File: src/rtl/calu_sequencer_pkg.sv
// Shared definitions for the CALU command sequencer: widths, flag bit
// positions, opcode encodings, FSM state type and the command payload
// presented to the CALU.
package calu_sequencer_pkg;

    localparam int unsigned DATA_W = 32;
    localparam int unsigned FLAG_W = 12;
    localparam int unsigned OPC_W  = 4;
    localparam int unsigned CNT_W  = 4;
    localparam int unsigned ERR_W  = 8;

    // Flag bit positions inside calu_flags / rsp_flags / sticky_flags
    localparam int unsigned FLAG_CR   = 11;
    localparam int unsigned FLAG_CI   = 10;
    localparam int unsigned FLAG_DVFR = 9;
    localparam int unsigned FLAG_DVFI = 8;
    localparam int unsigned FLAG_ZER  = 7;
    localparam int unsigned FLAG_ZEI  = 6;
    localparam int unsigned FLAG_ZR   = 5;
    localparam int unsigned FLAG_ZI   = 4;
    localparam int unsigned FLAG_OR   = 3;
    localparam int unsigned FLAG_OI   = 2;
    localparam int unsigned FLAG_NR   = 1;
    localparam int unsigned FLAG_NI   = 0;

    // Flags that mark a result as erroneous (divide overflow / divide by zero)
    localparam logic [FLAG_W-1:0] ERR_MASK =
        FLAG_W'((1 << FLAG_DVFR) | (1 << FLAG_DVFI) | (1 << FLAG_ZER) | (1 << FLAG_ZEI));

    // CALU opcodes
    localparam logic [OPC_W-1:0] OP_CADD = 4'h0;
    localparam logic [OPC_W-1:0] OP_CSUB = 4'h1;
    localparam logic [OPC_W-1:0] OP_CMUL = 4'h2;
    localparam logic [OPC_W-1:0] OP_CDIV = 4'h3;
    localparam logic [OPC_W-1:0] OP_CINC = 4'h4;
    localparam logic [OPC_W-1:0] OP_CDEC = 4'h5;
    localparam logic [OPC_W-1:0] OP_CMAG = 4'h6;
    localparam logic [OPC_W-1:0] OP_CONJ = 4'hF;

    typedef enum logic [1:0] {
        ST_IDLE = 2'd0,
        ST_WAIT = 2'd1,
        ST_RESP = 2'd2
    } state_e;

    // Operation word held stable on the calu_* outputs
    typedef struct packed {
        logic [OPC_W-1:0]  opcode;
        logic [DATA_W-1:0] z1;
        logic [DATA_W-1:0] z2;
    } calu_cmd_t;

    function automatic logic is_error(input logic [FLAG_W-1:0] flags);
        return |(flags & ERR_MASK);
    endfunction

endpackage

File: src/rtl/calu_sequencer.sv
// CALU command sequencer: accepts one command at a time, presents it to an
// external CALU, waits SETTLE_CYCLES for the datapath to settle, captures
// the result into a response register and the accumulator, and keeps
// sticky flags plus a saturating error count.
// Ports:
//   clk, rst                          clock, synchronous active-high reset
//   cmd_valid/cmd_ready               command handshake
//   cmd_opcode/cmd_z1/cmd_z2          command payload
//   cmd_use_acc                       take Z1 from the accumulator
//   calu_opcode/calu_z1/calu_z2       registered operands to the CALU
//   calu_zout/calu_flags              CALU result and flags
//   rsp_valid/rsp_ready               response handshake
//   rsp_z/rsp_flags                   captured result and flags
//   acc                               accumulator (last captured result)
//   sticky_flags/sticky_clr           accumulated flags and their clear
//   err_count                         saturating count of error results
module calu_sequencer
    import calu_sequencer_pkg::*;
#(
    parameter int unsigned SETTLE_CYCLES = 2
) (
    input  logic              clk,
    input  logic              rst,
    input  logic              cmd_valid,
    output logic              cmd_ready,
    input  logic [OPC_W-1:0]  cmd_opcode,
    input  logic [DATA_W-1:0] cmd_z1,
    input  logic [DATA_W-1:0] cmd_z2,
    input  logic              cmd_use_acc,
    output logic [OPC_W-1:0]  calu_opcode,
    output logic [DATA_W-1:0] calu_z1,
    output logic [DATA_W-1:0] calu_z2,
    input  logic [DATA_W-1:0] calu_zout,
    input  logic [FLAG_W-1:0] calu_flags,
    output logic              rsp_valid,
    input  logic              rsp_ready,
    output logic [DATA_W-1:0] rsp_z,
    output logic [FLAG_W-1:0] rsp_flags,
    output logic [DATA_W-1:0] acc,
    output logic [FLAG_W-1:0] sticky_flags,
    input  logic              sticky_clr,
    output logic [ERR_W-1:0]  err_count
);

    localparam logic [CNT_W-1:0] CNT_LAST = CNT_W'(SETTLE_CYCLES - 1);
    localparam logic [ERR_W-1:0] ERR_MAX  = '1;

    state_e            state_q,     state_d;
    logic [CNT_W-1:0]  cnt_q,       cnt_d;
    calu_cmd_t         cmd_q,       cmd_d;
    logic              ready_q,     ready_d;
    logic              rsp_valid_q, rsp_valid_d;
    logic [DATA_W-1:0] rsp_z_q,     rsp_z_d;
    logic [FLAG_W-1:0] rsp_flags_q, rsp_flags_d;
    logic [DATA_W-1:0] acc_q,       acc_d;
    logic [FLAG_W-1:0] sticky_q,    sticky_d;
    logic [ERR_W-1:0]  err_q,       err_d;
    logic              capture_c;
    logic [FLAG_W-1:0] sticky_base_c;

    // Result is captured on the last settle cycle of WAIT
    always_comb begin
        capture_c = (state_q == ST_WAIT) && (cnt_q == CNT_LAST);
    end

    // Clear takes effect before a coincident capture merges its flags
    always_comb begin
        sticky_base_c = sticky_clr ? '0 : sticky_q;
    end

    // Next-state and datapath updates
    always_comb begin
        state_d     = state_q;
        cnt_d       = cnt_q;
        cmd_d       = cmd_q;
        rsp_valid_d = rsp_valid_q;
        rsp_z_d     = rsp_z_q;
        rsp_flags_d = rsp_flags_q;
        acc_d       = acc_q;
        sticky_d    = sticky_base_c;
        err_d       = err_q;

        case (state_q)
            ST_IDLE: begin
                if (cmd_valid) begin
                    cmd_d.opcode = cmd_opcode;
                    cmd_d.z1     = cmd_use_acc ? acc_q : cmd_z1;
                    cmd_d.z2     = cmd_z2;
                    cnt_d        = '0;
                    state_d      = ST_WAIT;
                end
            end
            ST_WAIT: begin
                if (capture_c) begin
                    rsp_z_d     = calu_zout;
                    rsp_flags_d = calu_flags;
                    acc_d       = calu_zout;
                    rsp_valid_d = 1'b1;
                    sticky_d    = sticky_base_c | calu_flags;
                    if (is_error(calu_flags) && (err_q != ERR_MAX)) begin
                        err_d = err_q + ERR_W'(1);
                    end
                    state_d = ST_RESP;
                end else begin
                    cnt_d = cnt_q + CNT_W'(1);
                end
            end
            ST_RESP: begin
                if (rsp_ready) begin
                    rsp_valid_d = 1'b0;
                    state_d     = ST_IDLE;
                end
            end
            default: begin
                state_d = ST_IDLE;
            end
        endcase

        ready_d = (state_d == ST_IDLE);
    end

    // State and output registers
    always_ff @(posedge clk) begin
        if (rst) begin
            state_q     <= ST_IDLE;
            cnt_q       <= '0;
            cmd_q       <= '0;
            ready_q     <= 1'b1;
            rsp_valid_q <= 1'b0;
            rsp_z_q     <= '0;
            rsp_flags_q <= '0;
            acc_q       <= '0;
            sticky_q    <= '0;
            err_q       <= '0;
        end else begin
            state_q     <= state_d;
            cnt_q       <= cnt_d;
            cmd_q       <= cmd_d;
            ready_q     <= ready_d;
            rsp_valid_q <= rsp_valid_d;
            rsp_z_q     <= rsp_z_d;
            rsp_flags_q <= rsp_flags_d;
            acc_q       <= acc_d;
            sticky_q    <= sticky_d;
            err_q       <= err_d;
        end
    end

    assign cmd_ready    = ready_q;
    assign calu_opcode  = cmd_q.opcode;
    assign calu_z1      = cmd_q.z1;
    assign calu_z2      = cmd_q.z2;
    assign rsp_valid    = rsp_valid_q;
    assign rsp_z        = rsp_z_q;
    assign rsp_flags    = rsp_flags_q;
    assign acc          = acc_q;
    assign sticky_flags = sticky_q;
    assign err_count    = err_q;

endmodule

File: config.mk
export PLATFORM = asap7
export DESIGN_NAME = calu_sequencer
export DESIGN_NICKNAME = d
export VERILOG_FILES = /design/src/rtl/calu_sequencer_pkg.sv /design/src/rtl/calu_sequencer.sv
export SDC_FILE = /design/constraint.sdc
export NUM_CORES = 1
export LEC_CHECK = 0
export ABC_CLOCK_PERIOD_IN_PS = 500
export BUFFER_PORTS_ARGS = -buffer_cell BUFx2_ASAP7_75t_R
export CAP_MARGIN = 15
export CORE_ASPECT_RATIO = 1.4
export CORE_MARGIN = 1.5
export CORE_UTILIZATION = 45
export CORNER = BC
export CTS_CLUSTER_DIAMETER = 30
export DETAILED_ROUTE_END_ITERATION = 8
export GPL_ROUTABILITY_DRIVEN = 0
export GPL_TIMING_DRIVEN = 0
export PLACE_DENSITY_LB_ADDON = 0.2
export SETUP_SLACK_MARGIN = 20.0
export SYNTH_ARGS = -nofsm -noshare
export SYNTH_HDL_FRONTEND = slang
export SYNTH_SLANG_ARGS = --single-unit
File: constraint.sdc
# times in ps, capacitances in fF
create_clock -name clk -period 500 [get_ports clk]
set_input_delay 25 -clock clk [delete_from_list [all_inputs] [get_ports clk]]
set_output_delay 25 -clock clk [all_outputs]
set_load 2 [all_outputs]
==> results of run 1 <==
## registers in the layout, summed over array words and instances (netlist names)
signal	count
acc	32
calu_opcode	4
calu_z1	32
calu_z2	32
cmd_ready	1
cnt_q	4
err_count	8
rsp_flags	12
rsp_valid	1
state_q	2
sticky_flags	12
## power by group through the flow
stage | combinational, mW | sequential [mW] | clock (mW)
6_report | 0.216 | 0.474 | 0.526
5_1_grt | 0.227 | 0.475 | 0.544
4_1_cts | 0.215 | 0.474 | 0.530
3_5_place_dp | 0.193 | 0.486 | 0
3_3_place_gp | 0.193 | 0.486 | 0
2_1_floorplan | 0.123 | 0.485 | 0
## cell families (layout without fill, tap and decap cells)
kind of cell | after synthesis | count (layout)
buffers and inverters | 227 | 673
AO/OA/AOI/OAI | 178 | 178
AND/OR/NAND/NOR | 175 | 175
flip-flops | 140 | 140
## layout make-up
class | count | area [µm²]
Clock buffer | 24 | 5.74
Sequential cell | 140 | 40.8
Clock inverter | 7 | 0.875
Buffer | 83 | 6.27
Multi-Input combinational cell | 353 | 38.8
Tap cell | 124 | 3.62
Fill cell | 1079 | 68.9
Timing Repair Buffer | 415 | 30.3
Inverter | 144 | 6.36
## repair_timing
action / CTS / global route
gates resized for setup: 0 / 0
endpoints found under the hold margin: 123 / 17
hold buffers: 116 / 17
## worst max-delay path, cell delays in order (launching register included)
cell and delay (ps):
DFFHQNx1 49, INVx1 26, OR3x1 26, BUFx3 19, BUFx3 24, BUFx3 26
AOI211x1 13
## stage by stage
step	utilization	instances	cell area, µm²	hold WS, ps
6_report	0.658	1290	133	2.32
4_1_cts	0.652	1273	131	0.0391
2_1_floorplan	-	720	92.2	39.0
3_3_place_gp	0.577	1126	116	40.2
5_1_grt	0.658	1290	133	0.109
3_5_place_dp	0.577	1126	116	40.1
## cells in the mapped netlist
master    instances  area share
BUFx2            76       0.060
NOR2x1            8      0.0076
OA21x2            9       0.010
DFFHQNx1        140        0.44
NAND2x1          35       0.033
BUFx6f            2      0.0032
OR4x1             6      0.0066
AND3x1            6      0.0057
AND5x1            6      0.0076
AOI211x1         35       0.066
BUFx3             5      0.0047
NAND3x1           1      0.0017
NOR3x1            1      0.0017
AND4x1            4      0.0044
AO32x1           12       0.015
INVx4             1     0.00095
OR2x2            82       0.078
INVx2             1     0.00063
OR5x2             1      0.0014
AOI21x1           1      0.0013
OA211x2         116        0.15
AO21x1            4      0.0038
OR5x1             3      0.0038
AO31x2            1      0.0025
AND2x2           16       0.015
INVx1           142       0.067
AND5x2            1      0.0032
OR3x1             5      0.0047
## worst paths after layout
path | from | endpoint | slack, ps | cells past startpoint
worst min register to register | calu_z1[28]$_SDFFE_PP0P_ | calu_z1[28]$_SDFFE_PP0P_ | 40 | 1
worst min-delay path | cmd_z1[17] | calu_z1[17]$_SDFFE_PP0P_ | 2 | 5
worst max-delay path | state_q[0]$_SDFF_PP0_ | calu_z1[31]$_SDFFE_PP0P_ | 298 | 6
worst max register to register | state_q[0]$_SDFF_PP0_ | calu_z1[31]$_SDFFE_PP0P_ | 298 | 6
## routing by layer
metal,vias to the layer above,global-route usage,share of wire
M1,3231,-,-
M2,4183,0.198,0.35
M3,523,0.212,0.48
M4,184,0.0471,0.10
M5,0,0.0443,0.076
M6,0,0,0
M7,-,0,0
==> qor.txt, run 1 <==
core area: 202 µm²
Setup TNS: 0 ps
final worst slack: 298 ps
Tot GR Track Use: 0.103
Die Width: 15.1 µm
Syn Area/Cell: 0.128 µm²
gr ovfl total: 0
XOR/XNOR share of the synthesized area: 0
CTS sink count: 140
CP endpoint kind: register
I/O pin count: 284
die area: 301 µm²
largest family of logic cells by synthesized area: compound AO/OA/AOI/OAI gates
LEAKAGE: 85.8 nW
clock share of power: 0.432
sequential share of power: 0.390
pre-CTS setup slack: 299 ps
min Tclk post-route: 202 ps
Worst setup SP type: register
fin nets: 1,272
Max Cap Violations: 0
vias in the first global route: 7,753
critical setup path kind: reg -> reg
share of layout cells above drive strength 1: 0.649
switching part of the total: 0.248
DRT iter0 DRCs: 145
Worst EP required: 547 ps
compound-cell area share of the yosys netlist: 0.246
post-synthesis simple-gate area fraction: 0.175
switching pwr: 0.302 mW
syn_nets: 838
synth unique cells: 28
most common cell after layout, fill and taps aside: BUFx2
combinational share of power: 0.178
Synth Register Bits: 140
final count of hold timing violations: 0
CTS tree: done
Cell Rows: 62
clk slew on worst S/H paths: 13 ps
wire per inst: 2.04 µm
cts bufs inserted: 17
Critical Path Fanout Max: 10
Slew Viols, Final: 0
Via-to-Cell Ratio: 6.30
Power Dens Cells: 9160 nW/µm²
antenna cells: 0
most frequent cells in the layout: BUFx2 (492), INVx1 (142), DFFHQNx1 (140)
global-route wire length before repair: 3920 µm
Mapped Area: 92.2 µm²
Seq/Total Area, Yosys: 0.443
drt pass-1 iters: 4
Starting Density: 0.458
DRC: 0
status: finished, final reports clean
worst-margin pin slew: 64.7 ps
port bufs: 282
worst min-delay path category: in -> reg
Die Ht: 19.9 µm
M4 WL: 267 µm
clk buf depth: 2
Root Buffer: BUFx4
slew margin rel.: 0.798
M3 wire len: 1250 µm
RSZ-0062 raised after global routing: false
Post-Route WL: 2630 µm
M2 WL: 908 µm
pin count of the biggest net entering global routing: 17
HPWL Detailed: 1970 µm
Finish-stage setup viols: 0
Post-Synthesis Cells: 720
Max Fclk: 4.95 GHz
Tcrit/Tclk final: 0.404
Vias: 8,121
CP arrival: 249 ps
post-CTS setup buffer count: 0
Skew-Pair Late Insertion Delay: 62 ps
Pwr Total: 1.22 mW
Pint: 0.914 mW
P&R area growth vs syn: 43.9%
CTS H-tree depth: 4
worst IR drop on VDD: 0.00386 V
ANT nets after route: 0
clk_skew: 4.40 ps
Adder-Cell Fraction of Synth Area: 0
yosys warns: 1
No activity file was read; power rests on OpenSTA's default activity.
==> run 2, diff against run 1 <==
ABC_CLOCK_PERIOD_IN_PS = 180   (was 500)
clock period = 180 ps   (was 500 ps; I/O delays follow)
==> run 2 against run 1 <==
Against the previous run: the flow now finishes with violations (negative setup slack); global-route usage rose by 0.94 points; total power rose to 2.8 times the previous value; maximum frequency rose by 6.5%; final area rose by 11%; worst hold slack got worse by 0.46 ps; combinational power rose to 3.4 times the previous value; die area did not move; critical endpoint is now cnt_q[3]$_SDFFE_PP0P_; first-iteration DRC count fell by 1.4%; sequential share of layout area fell by 3.1 points; utilization rose by 7.5 points.
==> qor.txt, run 2 (same netlist as run 1, synthesis figures left out) <==
Post-Route WL: 2890 µm (+10%)
I/O pin count: 284 (unchanged)
global-route wire length before repair: 4280 µm (+9.2%)
final count of hold timing violations: 0 (unchanged)
Max Cap Violations: 0 (unchanged)
HPWL Detailed: 1960 µm (-0.51%)
CTS tree: done
most common cell after layout, fill and taps aside: BUFx2
DRC: 0 (unchanged)
CP Cell Sequence: BUFx6f -> INVx4 -> BUFx3 -> OR3x1 -> BUFx6f -> BUFx12f -> OA211x2 -> OA21x2
Critical Path Fanout Max: 8 (-2)
die area: 301 µm² (unchanged)
CTS sink count: 140 (unchanged)
hold slack: 1.86 ps (-0.456 ps)
CP arrival: 247 ps (-2 ps)
Vias: 9,068 (+12%)
clk buf depth: 2 (unchanged)
Post-DP Area: 117 µm² (+0.55%)
cell area after layout: 148 µm² (+11%)
Skew-Pair Late Insertion Delay: 64 ps (about the same)
P&R area growth vs syn: 60.3%
final worst slack: -9.92 ps (-308 ps)
Non-Filler Instances: 1,459 (+13%)
Cell Rows: 62 (unchanged)
vias in the first global route: 8,533 (+10%)
placed insts: 1,126 (unchanged)
share of layout cells above drive strength 1: 0.706 (+0.0571)
Die Ht: 19.9 µm (unchanged)
Max Fclk: 5.27 GHz (+6.5%)
min Tclk post-route: 190 ps (-12.3 ps)
critical setup path kind: reg -> reg
CTS H-tree depth: 4 (unchanged)
Crit path largest cell delay: 39 ps (-10 ps)
Power Dens Cells: 23,300 nW/µm² (+150%)
ANT nets after route: 0 (unchanged)
drt pass-1 iters: 4 (unchanged)
RSZ-0062 raised after global routing: true
Worst path most repeated cell: BUFx6f
most frequent cells in the layout: BUFx2 (619), DFFHQNx1 (135), INVx1 (132)
clk_skew: 5.72 ps (+1.32 ps)
core area: 202 µm² (unchanged)
Die Width: 15.1 µm (unchanged)
status: finished with violations
Finish-stage setup viols: 81 (+81)
Via-to-Cell Ratio: 6.22 (-1.3%)
Final Util: 0.733 (+0.0749)
CP endpoint kind: register
port bufs: 282 (unchanged)
worst-margin pin slew: 72.8 ps (+8.13 ps)
Setup TNS: -316 ps (-316 ps)
worst min-delay path category: in -> reg
Slew Viols, Final: 0 (unchanged)
pin count of the biggest net entering global routing: 17 (unchanged)
LEAKAGE: 99.7 nW (+16%)
worst reg2reg setup slack: -10 ps (-308 ps)
fin nets: 1,440 (+13%)
Tcrit/Tclk final: 1.06 (+0.651)
slew margin rel.: 0.773 (-0.0254)
Starting Density: 0.458 (unchanged)
slowest library cell on the worst path: DFFHQNx1
gr ovfl total: 0 (unchanged)
Root Buffer: BUFx4
Worst setup SP type: register
worst IR drop on VDD: 0.00981 V (+150%)
clk slew on worst S/H paths: 12 ps (about the same)
cts bufs inserted: 17 (unchanged)
antenna cells: 0 (unchanged)
Tot GR Track Use: 0.112 (+0.00941)
failing checks: negative setup slack
DRT iter0 DRCs: 143 (-1.4%)
Worst EP required: 237 ps (-310 ps)
wire per inst: 1.98 µm (-2.6%)
## run 2: path summary, 6_finish.rpt
kind                                               from                      end  cells after the start
worst max-delay path              state_q[1]$_SDFF_PP0_    cnt_q[3]$_SDFFE_PP0P_                      8
worst min-delay path                          cmd_z1[1]  calu_z1[1]$_SDFFE_PP0P_                      6
worst max register to register    state_q[1]$_SDFF_PP0_    cnt_q[3]$_SDFFE_PP0P_                      8
worst min register to register  calu_z1[3]$_SDFFE_PP0P_  calu_z1[3]$_SDFFE_PP0P_                      1
## run 2: final cells by class
cell class | instances | area, µm²
Tap cell | 124 | 3.62
Clock buffer | 27 | 5.72
Multi-Input combinational cell | 353 | 39.1
Clock inverter | 5 | 0.394
Sequential cell | 140 | 40.9
Timing Repair Buffer | 583 | 44.0
Inverter | 144 | 6.50
Fill cell | 963 | 53.8
Buffer | 83 | 7.65
## run 2: layer usage
metal,wire [µm],share of wire,global-route usage,up-vias
M4,316,0.11,0.0504,180
M6,0,0,0,0
M3,1410,0.49,0.234,633
M5,212,0.073,0.0465,2
M7,0,0,0,-
M2,952,0.33,0.215,4685
M1,-,-,-,3568
## run 2: where the power goes
part | total [mW] | switching [mW] | internal, mW
Clock | 1.40 | 0.490 | 0.906
Combinational | 0.733 | 0.316 | 0.417
Sequential | 1.32 | 0.0362 | 1.28
## run 2: per-stage QoR
step / power [mW] / setup slack, ps
2_1_floorplan: 1.70 / -4.33
3_3_place_gp: 1.90 / -18.5
3_5_place_dp: 1.90 / -17.5
4_1_cts: 3.43 / -7.32
5_1_grt: 3.53 / -11.5
6_report: 3.45 / -9.92
## run 2: critical path: cells and delay by family, from the launching register on
family	cells	cell delay (ps)
AOI/OAI and AO/OA	2	46
buffers and inverters	5	68
DFF	1	39
and+or+nand+nor	1	24
## run 2: timing repair
action | CTS | global route
endpoints found under the setup margin | 138 | 149
hold buffers | 237 | 36
cloned | 5 | 1
setup buffers | 14 | 8
gates resized for setup | 31 | 27
hold endpoints to repair | 133 | 26
pin swaps | 6 | 3
==> run 3, diff against run 2 <==
ABC_CLOCK_PERIOD_IN_PS = default   (was 180)
CELL_PAD_IN_SITES_DETAIL_PLACEMENT = 1   (was default)
CELL_PAD_IN_SITES_GLOBAL_PLACEMENT = 2   (was default)
CORE_UTILIZATION = 27   (was 45)
==> run 3 against run 2 <==
Against the previous run: critical path depth fell by 2; die area up 54%; the run still ends with negative setup slack unresolved; clock skew fell by 0.72 ps; setup slack got worse by 1.6 ps; via count shrank 3.9%; global-route usage fell by 2.7 points; count of clock-buffer cells in the layout decreased by 1; total power is 12% higher; register-to-register slack got worse by 2 ps.
==> qor.txt, run 3 (same netlist as run 1, synthesis figures left out) <==
Cell Rows: 80 (+29%)
Finish-stage setup viols: 101 (+25%)
RSZ-0062 raised after global routing: true
worst reg2reg setup slack: -12 ps (-2 ps)
DRT iter0 DRCs: 107 (-25%)
worst r2r dst: err_count[4]$_SDFFE_PP0P_
switching part of the total: 0.241 (-0.00384)
DRC: 0 (unchanged)
share of layout cells above drive strength 1: 0.694 (-0.0126)
I/O pin count: 284 (unchanged)
Post-Route WL: 3290 µm (+14%)
Max Fclk: 5.22 GHz (-0.83%)
pre-CTS setup slack: -20.8 ps (-3.32 ps)
Hold EP: sticky_flags[8]$_SDFF_PP0_
drt pass-1 iters: 4 (unchanged)
CTS tree: done
vias in the first global route: 8,793 (+3.0%)
Post-DP Area: 118 µm² (+0.90%)
Pwr Total: 3.84 mW (+12%)
Register-to-Register Path Depth: 6 (-2)
Skew-Pair Late Insertion Delay: 60 ps (-4 ps)
cell area after layout: 148 µm² (+0.38%)
clk buf depth: 2 (unchanged)
Slew Viols, Final: 0 (unchanged)
final count of hold timing violations: 0 (unchanged)
Die Width: 18.6 µm (+23%)
clk slew on worst S/H paths: 11 ps (about the same)
critical setup path kind: reg -> reg
core area: 337 µm² (+67%)
global-route wire length before repair: 4880 µm (+14%)
sequential share of power: 0.344 (-0.038)
M4 WL: 325 µm (+2.8%)
P&R area growth vs syn: 60.9%
ANT nets after route: 0 (unchanged)
hold depth: 5 (-1)
most common cell after layout, fill and taps aside: BUFx2
min Tclk post-route: 192 ps (+1.60 ps)
Power Dens Cells: 25,900 nW/µm² (+11%)
Max Cap Violations: 0 (unchanged)
final worst slack: -11.5 ps (-1.60 ps)
most frequent cells in the layout: BUFx2 (592), INVx1 (140), DFFHQNx1 (136)
combinational share of power: 0.186 (-0.027)
Via-to-Cell Ratio: 5.94 (-4.4%)
Worst setup SP type: register
RR Startpoint: cnt_q[1]$_SDFFE_PP0P_
worst hold start: calu_flags[8]
fillers: 2,359 (+140%)
CTS H-tree depth: 4 (unchanged)
LEAKAGE: 99.6 nW (about the same)
antenna cells: 0 (unchanged)
switching pwr: 0.925 mW (+9.8%)
Root Buffer: BUFx8
worst min-delay path category: in -> reg
Setup TNS: -457 ps (-141 ps)
Tcrit/Tclk final: 1.06 (+0.00888)
clk_skew: 5.00 ps (-0.720 ps)
CP arrival: 246 ps (about the same)
pin count of the biggest net entering global routing: 17 (unchanged)
worst-margin pin slew: 73.1 ps (+0.323 ps)
slew margin rel.: 0.772 (-0.00101)
Pint: 2.92 mW (+12%)
Worst EP required: 234 ps (-3 ps)
fin nets: 1,412 (-1.9%)
hold slack: 3.11 ps (+1.24 ps)
Starting Density: 0.274 (-0.184)
Vias: 8,713 (-3.9%)
gr ovfl total: 0 (unchanged)
CP endpoint kind: register
Critical Path Fanout Max: 6 (-2)
clock share of power: 0.470 (+0.065)
HPWL Detailed: 2370 µm (+21%)
failing checks: negative setup slack
Tot GR Track Use: 0.0851 (-0.0269)
port bufs: 282 (unchanged)
die area: 463 µm² (+54%)
CTS sink count: 140 (unchanged)
wire per inst: 2.24 µm (+13%)
status: finished with violations
Die Ht: 24.9 µm (+25%)
M3 wire len: 1600 µm (+13%)
M2 WL: 1200 µm (+26%)
worst IR drop on VDD: 0.0101 V (+3.0%)
CP Launch Point: cnt_q[1]$_SDFFE_PP0P_
cts bufs inserted: 17 (unchanged)
[run 3: cell types whose count changed in the layout (fill, tap and decap cells not counted), moves of 2 or more]
cell	previous run	this run
BUFx2	619	592
BUFx10	16	0
BUFx16f	0	16
INVx2	11	2
BUFx4f	3	11
INVx1	132	140
BUFx3	25	18
AND2x2	13	15
AND2x4	3	1
BUFx12	5	3
BUFx12f	9	7
[run 3: critical path: stages, from the launching register on]
cell and delay [ps]:
DFFHQNx2 48, INVx2 8, OR5x2 43, BUFx6f 16, BUFx6f 14, OR5x1 27
OA211x2 29
[run 3: area by class of cell]
cell class,instances,area (µm²),area share
repair buffers,555,41.4,0.279
flip-flops and latches,140,40.9,0.275
multi-input cells,353,39.0,0.263
plain buffers,83,8.00,0.0539
clock buffers,26,7.67,0.0517
inverters,144,6.40,0.0431
well taps,160,4.67,0.0314
clock inverters,5,0.394,0.00265
[run 3: what timing repair did]
| item | CTS | global route |
|---|---|---|
| setup buffers | 12 | 10 |
| setup endpoints to repair | 138 | 139 |
| gates resized for setup | 35 | 11 |
| pin swaps | 7 | 13 |
| cloned | 6 | 0 |
| hold buffers | 243 | 2 |
| endpoints found under the hold margin | 133 | 2 |
[run 3: worst max-delay path by stage]
stage                                 to  slack [ps]  depth (start not counted)
2_1_floorplan  err_count[4]$_SDFFE_PP0P_          -4                          5
3_3_place_gp   err_count[4]$_SDFFE_PP0P_         -21                          5
3_5_place_dp   err_count[4]$_SDFFE_PP0P_         -21                          5
4_1_cts        err_count[4]$_SDFFE_PP0P_         -10                          7
5_1_grt        err_count[4]$_SDFFE_PP0P_         -13                          6
6_report       err_count[4]$_SDFFE_PP0P_         -12                          6
[run 3: power groups by stage]
stage          clock, mW  sequential [mW]  combinational, mW
2_1_floorplan          0             1.35              0.353
3_3_place_gp           0             1.35              0.558
3_5_place_dp           0             1.35              0.558
4_1_cts             1.83             1.32              0.713
5_1_grt             1.87             1.32              0.753
6_report            1.81             1.32              0.716
[run 3: per-stage QoR]
step,instances,utilization
2_1_floorplan,720,-
3_3_place_gp,1162,0.350
3_5_place_dp,1162,0.350
4_1_cts,1454,0.436
5_1_grt,1466,0.440
6_report,1466,0.440
[run 3: layer usage]
| metal | up-vias | share of wire | global-route usage |
|---|---|---|---|
| M2 | 4568 | 0.36 | 0.163 |
| M7 | - | 0 | 0 |
| M3 | 482 | 0.49 | 0.180 |
| M1 | 3511 | - | - |
| M6 | 0 | 0 | 0 |
| M4 | 152 | 0.099 | 0.0399 |
| M5 | 0 | 0.049 | 0.0313 |
